**src/rtl/branch_redirect_if.sv**
```systemverilog
// EX-to-fetch redirect bundle: EX instruction in, redirect handshake and status out.
// The slave modport is the branch_redirect view; master is the surrounding pipeline.
interface branch_redirect_if #(
  parameter int unsigned AddrWidth = 32,
  parameter int unsigned CntWidth  = 16
) ();
  logic                 i_valid;
  logic                 i_is_branch;
  logic                 i_is_jump;
  logic                 i_cmp_result;
  logic [AddrWidth-1:0] i_pc;
  logic [AddrWidth-1:0] i_offset;
  logic                 o_ex_ready;
  logic                 o_redir_valid;
  logic [AddrWidth-1:0] o_redir_pc;
  logic                 i_redir_ready;
  logic                 o_flush;
  logic [CntWidth-1:0]  o_taken_cnt;

  modport slave (
    input  i_valid, i_is_branch, i_is_jump, i_cmp_result, i_pc, i_offset, i_redir_ready,
    output o_ex_ready, o_redir_valid, o_redir_pc, o_flush, o_taken_cnt
  );

  modport master (
    output i_valid, i_is_branch, i_is_jump, i_cmp_result, i_pc, i_offset, i_redir_ready,
    input  o_ex_ready, o_redir_valid, o_redir_pc, o_flush, o_taken_cnt
  );
endinterface

```
**src/rtl/branch_redirect.sv**
```systemverilog
// Execute-stage branch/jump resolver: issues a fetch redirect for taken control flow,
// holds a flush window afterwards and keeps a saturating count of completed redirects.
module branch_redirect #(
  parameter int unsigned AddrWidth   = 32,
  parameter int unsigned FlushCycles = 2,
  parameter int unsigned CntWidth    = 16
) (
  input logic              i_clk,
  input logic              i_rst,
  branch_redirect_if.slave bus
);

  localparam int unsigned DrainW = (FlushCycles > 1) ? $clog2(FlushCycles + 1) : 1;

  typedef enum logic [1:0] {StIdle, StRedirect, StDrain} state_e;

  state_e               state_q, state_d;
  logic [AddrWidth-1:0] pc_q, pc_d;
  logic [DrainW-1:0]    drain_q, drain_d;
  logic [CntWidth-1:0]  taken_q, taken_d;
  logic                 taken;

  // A set jump bit wins over the branch condition.
  assign taken = bus.i_is_jump | (bus.i_is_branch & bus.i_cmp_result);

  always_comb begin
    state_d = state_q;
    pc_d    = pc_q;
    drain_d = drain_q;
    taken_d = taken_q;
    unique case (state_q)
      StIdle: begin
        if (bus.i_valid && taken) begin
          pc_d    = bus.i_pc + bus.i_offset;
          state_d = StRedirect;
        end
      end
      StRedirect: begin
        if (bus.i_redir_ready) begin
          if (taken_q != '1) taken_d = taken_q + CntWidth'(1);
          if (FlushCycles == 0) begin
            state_d = StIdle;
          end else begin
            state_d = StDrain;
            drain_d = DrainW'(FlushCycles);
          end
        end
      end
      StDrain: begin
        if (drain_q <= DrainW'(1)) state_d = StIdle;
        else                       drain_d = drain_q - DrainW'(1);
      end
      default: state_d = StIdle;
    endcase
  end

  always_ff @(posedge i_clk or posedge i_rst) begin
    if (i_rst) begin
      state_q <= StIdle;
      pc_q    <= '0;
      drain_q <= '0;
      taken_q <= '0;
    end else begin
      state_q <= state_d;
      pc_q    <= pc_d;
      drain_q <= drain_d;
      taken_q <= taken_d;
    end
  end

  // All handshake outputs decode straight from state so reset clears them immediately.
  assign bus.o_ex_ready    = (state_q == StIdle);
  assign bus.o_redir_valid = (state_q == StRedirect);
  assign bus.o_flush       = (state_q == StRedirect) || (state_q == StDrain);
  assign bus.o_redir_pc    = pc_q;
  assign bus.o_taken_cnt   = taken_q;

endmodule

```
**src/flat_wrapper.sv**
```systemverilog
// flat-port wrapper written by rule: the top's interface ports become plain ports
module branch_redirect_flat 
#(
  parameter int unsigned AddrWidth   = 32,
  parameter int unsigned FlushCycles = 2,
  parameter int unsigned CntWidth    = 16
)
  (i_clk, i_rst, bus_i_valid, bus_i_is_branch, bus_i_is_jump, bus_i_cmp_result, bus_i_pc, bus_i_offset, bus_i_redir_ready, bus_o_ex_ready, bus_o_redir_valid, bus_o_redir_pc, bus_o_flush, bus_o_taken_cnt);
  branch_redirect_if #(.AddrWidth(AddrWidth), .CntWidth(CntWidth)) bus_i ();
  input logic i_clk;
  input logic i_rst;
  input wire logic [$bits(bus_i.i_valid)-1:0] bus_i_valid;
  input wire logic [$bits(bus_i.i_is_branch)-1:0] bus_i_is_branch;
  input wire logic [$bits(bus_i.i_is_jump)-1:0] bus_i_is_jump;
  input wire logic [$bits(bus_i.i_cmp_result)-1:0] bus_i_cmp_result;
  input wire logic [$bits(bus_i.i_pc)-1:0] bus_i_pc;
  input wire logic [$bits(bus_i.i_offset)-1:0] bus_i_offset;
  input wire logic [$bits(bus_i.i_redir_ready)-1:0] bus_i_redir_ready;
  output wire logic [$bits(bus_i.o_ex_ready)-1:0] bus_o_ex_ready;
  output wire logic [$bits(bus_i.o_redir_valid)-1:0] bus_o_redir_valid;
  output wire logic [$bits(bus_i.o_redir_pc)-1:0] bus_o_redir_pc;
  output wire logic [$bits(bus_i.o_flush)-1:0] bus_o_flush;
  output wire logic [$bits(bus_i.o_taken_cnt)-1:0] bus_o_taken_cnt;
  assign bus_i.i_valid = bus_i_valid;
  assign bus_i.i_is_branch = bus_i_is_branch;
  assign bus_i.i_is_jump = bus_i_is_jump;
  assign bus_i.i_cmp_result = bus_i_cmp_result;
  assign bus_i.i_pc = bus_i_pc;
  assign bus_i.i_offset = bus_i_offset;
  assign bus_i.i_redir_ready = bus_i_redir_ready;
  assign bus_o_ex_ready = bus_i.o_ex_ready;
  assign bus_o_redir_valid = bus_i.o_redir_valid;
  assign bus_o_redir_pc = bus_i.o_redir_pc;
  assign bus_o_flush = bus_i.o_flush;
  assign bus_o_taken_cnt = bus_i.o_taken_cnt;
  branch_redirect #(.AddrWidth(AddrWidth), .FlushCycles(FlushCycles), .CntWidth(CntWidth)) u_core (.i_clk(i_clk), .i_rst(i_rst), .bus(bus_i));
endmodule
```
**config.mk**
```make
export PLATFORM = asap7
export DESIGN_NAME = branch_redirect_flat
export DESIGN_NICKNAME = d
export VERILOG_FILES = /design/src/rtl/branch_redirect_if.sv /design/src/rtl/branch_redirect.sv /design/src/flat_wrapper.sv
export SDC_FILE = /design/constraint.sdc
export NUM_CORES = 1
export LEC_CHECK = 0
export BUFFER_PORTS_ARGS = -buffer_cell BUFx2_ASAP7_75t_R
export CAP_MARGIN = 20
export CORE_MARGIN = 2.5
export CORE_UTILIZATION = 25
export CORNER = TC
export DETAILED_ROUTE_END_ITERATION = 8
export SYNTH_ARGS = -nofsm -noshare
export SYNTH_HDL_FRONTEND = slang
export SYNTH_SLANG_ARGS = --single-unit
```
**constraint.sdc**
```tcl
# times in ps, capacitances in fF
create_clock -name i_clk -period 430 [get_ports i_clk]
set_clock_uncertainty 15 [all_clocks]
set_input_delay 21.5 -clock i_clk [delete_from_list [all_inputs] [get_ports i_clk]]
set_output_delay 21.5 -clock i_clk [all_outputs]
set_load 10 [all_outputs]
```
==> results of run 1 <==
worst min path at each step:
stage | start | endpoint | cells after the start
after detailed placement | bus_i_redir_ready | u_core.state_q[0]$_DFFE_PP0P_ | 3
after global placement | bus_i_redir_ready | u_core.state_q[0]$_DFFE_PP0P_ | 3
after global routing | bus_i_redir_ready | u_core.state_q[0]$_DFFE_PP0P_ | 5
after floorplan | bus_i_redir_ready | u_core.state_q[0]$_DFFE_PP0P_ | 2
after CTS | bus_i_redir_ready | u_core.state_q[0]$_DFFE_PP0P_ | 5
final | bus_i_redir_ready | u_core.state_q[0]$_DFFE_PP0P_ | 5
Yosys cell counts (3+ instances only):
library cell  number  area [µm²]
AND2x2            64       5.599
AND3x1            24       2.100
AND4x1            11       1.123
AO211x2            3      0.6998
AO21x1            65       5.686
AO221x1           11       1.604
AO31x2             4      0.9331
AOI211x1           7       1.225
AOI21x1            3      0.3499
AOI221x1           3      0.6124
AOI22x1            3      0.4374
BUFx2             12      0.8748
DFFASRHQNx1       52       19.71
INVx1             58       2.537
MAJx2             23       3.018
NAND2x1           12       1.050
NOR2x1             7      0.6124
NOR3x1             4      0.6415
OA211x2           10       1.166
OA21x2            28       2.858
OA31x2             4      0.8748
OAI21x1            7      0.8165
OR2x2             16       1.400
OR3x1             11      0.9623
OR3x2              3      0.3062
OR4x1              4      0.4082
XNOR2x1            4      0.6998
XNOR2x2           13       2.085
XOR2x2            47       7.538
cells by family (layout without fill, tap and decap cells):
| kind of cell | after synthesis | count (layout) | synth area share (%) |
|---|---|---|---|
| simple gates | 158 | 158 | 20.83 |
| compound gates | 156 | 156 | 26.35 |
| buf+inv | 70 | 201 | 4.909 |
| xor+xnor | 64 | 64 | 14.85 |
| flops | 52 | 52 | 28.36 |
| fa+ha+maj | 24 | 24 | 4.636 |
| other cells | 1 | 52 | 0.06293 |
registers in the layout, summed over array words and instances, names as in the netlist:
signal                  cells
u_core.drain_q              2
u_core.state_q              2
u_core.bus.o_redir_pc      32
u_core.bus.o_taken_cnt     16
metal layers:
layer  routed length (µm)  vias up  track usage (%)
M3                    818      238            8.719
M6                      0        2                0
M5                    131        4            2.172
M2                    703     2860            9.276
M4                    165      100            2.021
M7                      0        -                0
M1                      -     2131                -
stage by stage:
stage	cell area, µm²	util, %	power [mW]	instances	hold WS [ps]
after detailed placement	83.60	30.52	0.8793	811	39.62
after global routing	85.38	31.17	0.9823	829	1.368
after floorplan	71.73	-	0.7504	576	18.83
after global placement	83.60	30.52	0.8771	811	39.43
after CTS	85.38	31.17	0.9579	829	0.8703
final	85.38	31.17	0.9468	829	1.327
area by class of cell:
type                       count  area [µm²]
tap                          122       3.558
clock buffer                   5      0.5103
tie                           52       2.274
inverter                      58       2.552
fill                        1394       188.5
sequential                    52       19.71
multi-input combinational    402       46.34
timing repair buffer         135       9.900
clock inverter                 3      0.5395
where the power goes:
part	internal, mW	switching (mW)	total [mW]	leakage (nW)
sequential	0.216	0.0286	0.244	9.27
clock	0.0262	0.0529	0.0791	1.00
combinational	0.228	0.395	0.623	49.9
total	0.470	0.477	0.947	60.2
critical path, stage by stage (launching register included):
cell and delay, ps:
DFFASRHQNx1 77, OR3x1 41, OR3x1 37, OR5x1 56
OAI21x1 40, OR3x1 34, OR3x1 24, XNOR2x1 22
repair_timing:
item,CTS,global route
hold endpoints to repair,28,0
hold buffers,10,0
endpoints found under the setup margin,0,0
==> impl_metrics.csv, run 1 <==
group,metric,value,unit
routing,dr.pass1.iters,4,
synthesis,yosysSeqAreaShare,28.36,%
setup_path,r2r_slack,65,ps
power,irDropWorstVdd,3824,µV
cells_and_area,final_cell_mix,"BUFx2, AO21x1, AND2x2, INVx1",
timing,slew_headroom,22.80,%
synthesis,avgSynthCellArea,0.1324,µm²
routing,viasPerCell,6.435,
global_routing,grt.overflow.total,0,
cells_and_area,drive_gt1_share,51.34,%
global_routing,grt_max_degree,53,
cts,cts-root-buf,"BUFx4",
timing,slew_violations,0,
setup_path,cp.required,458,ps
setup_path,startpoint,"u_core.bus.o_taken_cnt[1]$_DFFE_PP0P_",
timing,fmax,2.738,GHz
setup_path,end_kind,"register",
routing,detail-route-antenna-nets,0,
setup_path,r2r_cells,7,
timing,finalCriticalPeriod,365.3,ps
run,maxCapViolations,0,
setup_path,regToRegEndpoint,"u_core.bus.o_taken_cnt[9]$_DFFE_PP0P_",
synthesis,synth-main-ff-cell,"DFFASRHQNx1",
cts,clk_latency,61,ps
global_routing,grt_pass1_vias,4931,
routing,dr_total_vias,5335,
floorplan,dieHeight,21.67,µm
setup_path,critPathArrivalTime,394,ps
synthesis,ys_types,39,
cells_and_area,area.growth.synth_to_final,22.84,%
synthesis,synth_area,69.50,µm²
placed_design,port-buffer-count,121,
synthesis,yosys_warnings,1,
timing,worstMarginPinSlew,247.0,ps
setup_path,cp_max_fo,8,
cells_and_area,nNetsFinal,778,
synthesis,postSynthCellCount,525,
cts,cts_resized,0,
floorplan,fp-row-count,61,
synthesis,ys_ff_latch,52,
synthesis,async_reset_ff_share,100.0,%
cts,clk_path_buf_depth,2,
cts,cts_tree,"done",
floorplan,core_area,273.9,µm²
timing,setup_slack,64.72,ps
timing,hold_violations,0,
floorplan,start_util,25.37,%
timing,timing.final.crit_share,84.95,%
floorplan,ios,122,
cts,cts.clk_slew.worst_paths,33,ps
setup_path,endpoint,"u_core.bus.o_taken_cnt[9]$_DFFE_PP0P_",
global_routing,track_usage,4.524,%
routing,drt-total-wl,1819,µm
cells_and_area,layout_commonest_cell,"BUFx2",
cts,cts_setup_buffers,0,
floorplan,die_x,21.67,µm
setup_path,crit_type,"reg -> reg",
placed_design,place.gp.congestion,0.5643,
cts,numCtsBuffers,5,
timing,rsz0062_at_grt,"no",
setup_path,start_kind,"register",
placed_design,preCtsSetupSlack,66.46,ps
cells_and_area,insertedDiodeCount,0,
routing,wire_per_inst,2.194,µm
hold_path,min_path_type,"in -> reg",
global_routing,grt_pass1_wl,2736,µm
timing,setup_viol,0,
cts,h-tree-depth,2,
floorplan,dieArea,469.7,µm²
timing,finalSetupTns,0,ps
setup_path,rr_startpoint,"u_core.bus.o_taken_cnt[1]$_DFFE_PP0P_",
routing,drc_errors,0,
power,leakage,60.16,nW
cts,clock-sinks,52,
routing,first_iter_violations,115,
placed_design,place_hpwl,1587,µm
power,p_per_area,11090,nW/µm²
outcome,status,"completed",
Power figures use the tool's default switching activity.
==> run 2, diff against run 1 <==
- clock period: 430 -> 305 ps (I/O delays scaled with it)
==> impl_metrics.csv, run 2 (synthesis gave the netlist of run 1 again) <==
group,metric,value,unit
setup_path,rr_startpoint,"u_core.bus.o_taken_cnt[9]$_DFFE_PP0P_",
hold_path,min_path_type,"in -> reg",
routing,first_iter_violations,138,
outcome,violations,"setup timing",
floorplan,die_x,21.67,µm
setup_path,endpoint,"u_core.bus.o_taken_cnt[5]$_DFFE_PP0P_",
cells_and_area,fin_util,33.52,%
routing,wire_per_inst,2.133,µm
cells_and_area,layout_commonest_cell,"BUFx2",
routing,dr.pass1.iters,3,
timing,finalSetupTns,-137.2,ps
setup_path,crit_type,"reg -> reg",
power,p_per_area,15180,nW/µm²
placed_design,preCtsSetupSlack,-28.94,ps
outcome,status,"finished, violations left",
floorplan,ios,122,
setup_path,critical_path.cell_chain,"OR4x1 -> OR3x1 -> OR5x1 -> OAI21x1 -> OR2x2 -> OR3x2 -> XNOR2x1",
setup_path,startpoint,"u_core.bus.o_taken_cnt[9]$_DFFE_PP0P_",
run,maxCapViolations,0,
cells_and_area,drive_gt1_share,55.74,%
floorplan,fp-row-count,61,
setup_path,cp.required,332,ps
cells_and_area,area.growth.synth_to_final,32.12,%
placed_design,place_hpwl,1651,µm
setup_path,cpLargestDelayFamily,"simple AND/OR/NAND/NOR gates",
cts,clk_latency,60,ps
setup_path,cp.depth,7,
routing,dr_total_vias,5552,
cells_and_area,nNetsFinal,846,
placed_design,port-buffer-count,121,
global_routing,grt.overflow.total,0,
cells_and_area,insertedDiodeCount,0,
setup_path,regToRegEndpoint,"u_core.bus.o_taken_cnt[5]$_DFFE_PP0P_",
setup_path,r2r_slack,-16,ps
routing,drc_errors,0,
timing,setup_viol,15,
global_routing,grt_pass1_vias,5423,
setup_path,cpPeakStageDelay,67,ps
cells_and_area,stdcell_count,897,
timing,timing.final.crit_share,105.2,%
setup_path,critPathSlowestCell,"DFFASRHQNx1",
cts,cts-root-buf,"BUFx4",
setup_path,critPathArrivalTime,348,ps
power,irDropWorstVdd,4909,µV
timing,hold_violations,0,
floorplan,dieHeight,21.67,µm
global_routing,grt_max_degree,30,
placed_design,place_inst,870,
global_routing,track_usage,4.820,%
placed_design,place.gp.congestion,0.5618,
cells_and_area,final_cell_mix,"BUFx2, AO21x1, AND2x2, BUFx3, INVx1",
power,leakage,70.07,nW
setup_path,cp_max_fo,5,
timing,slew_headroom,66.86,%
setup_path,end_kind,"register",
cts,cts_tree,"done",
timing,fmax,3.116,GHz
routing,drt-total-wl,1913,µm
cts,clk_path_buf_depth,2,
floorplan,core_area,273.9,µm²
setup_path,start_kind,"register",
cts,cts.clk_slew.worst_paths,31,ps
timing,finalCriticalPeriod,320.9,ps
cts,numCtsBuffers,5,
timing,setup_slack,-15.91,ps
global_routing,grt_pass1_wl,2936,µm
floorplan,dieArea,469.7,µm²
routing,detail-route-antenna-nets,0,
timing,worstMarginPinSlew,106.0,ps
cts,h-tree-depth,2,
timing,slew_violations,0,
floorplan,start_util,25.37,%
routing,viasPerCell,6.190,
setup_path,crit_buf_inv,0,
cts,clock-sinks,52,
timing,rsz0062_at_grt,"yes",
cells_and_area,largest_reg_flops,32,
setup_path,r2r_cells,7,
## run 2: cell types whose count changed in the layout (fill, tap and decap cells not counted), sizes merged
cell	change
BUF	+70
INV	-2
## run 2: layout make-up
cell class | count | area, µm²
inverters | 58 | 2.552
fillers | 1400 | 182.1
repair buffers | 203 | 16.17
clock inverters | 1 | 0.3208
well taps | 122 | 3.558
tie cells | 52 | 2.274
clock buffers | 7 | 0.7873
multi-input cells | 402 | 46.45
flip-flops and latches | 52 | 19.71
## run 2: power breakdown
group / switching, mW / total (mW) / internal, mW
Sequential: 0.0330 / 0.337 / 0.304
Clock: 0.0678 / 0.117 / 0.0494
Combinational: 0.576 / 0.939 / 0.363
Total: 0.677 / 1.39 / 0.717
## run 2: repair_timing
item	in CTS	in global routing
gates cloned	0	0
resized for setup	1	2
pin swaps	18	6
hold buffers	16	0
endpoints found under the setup margin	14	17
hold endpoints to repair	32	0
setup buffers	2	1
## run 2: metal layers
layer	GRT usage [%]	up-vias	wire (µm)
M1	-	2267	-
M2	9.742	3015	730
M3	9.469	194	885
M4	2.508	76	189
M5	1.871	0	108
M6	0	0	0
M7	0	-	0
## run 2: worst min path at each step
stage                            from                               endpoint  slack (ps)  cells past startpoint
floorplan           bus_i_redir_ready          u_core.state_q[0]$_DFFE_PP0P_          13                      2
global placement                i_rst  u_core.bus.o_taken_cnt[5]$_DFFE_PP0P_          27                      2
detailed placement              i_rst  u_core.bus.o_taken_cnt[5]$_DFFE_PP0P_          28                      2
CTS                      bus_i_pc[29]  u_core.bus.o_redir_pc[29]$_DFFE_PP0P_         0.9                      4
global route         bus_i_offset[31]  u_core.bus.o_redir_pc[31]$_DFFE_PP0P_           1                      4
finish                   bus_i_pc[25]  u_core.bus.o_redir_pc[25]$_DFFE_PP0P_           3                      5
## run 2: worst register-to-register path, delay by kind of cell (launching register included)
kind	cells	stage delay (ps)
XOR/XNOR	1	21
flip-flops	1	67
AO/OA/AOI/OAI	1	26
AND/OR/NAND/NOR	5	173
## run 2: metrics by stage
stage / hold slack (ps) / area [µm²] / power, mW
6_report: 3.042 / 91.82 / 1.394
5_1_grt: 1.299 / 91.82 / 1.453
4_1_cts: 0.9197 / 91.62 / 1.409
3_5_place_dp: 27.98 / 89.11 / 1.286
3_3_place_gp: 27.32 / 89.11 / 1.281
2_1_floorplan: 12.58 / 71.75 / 1.058
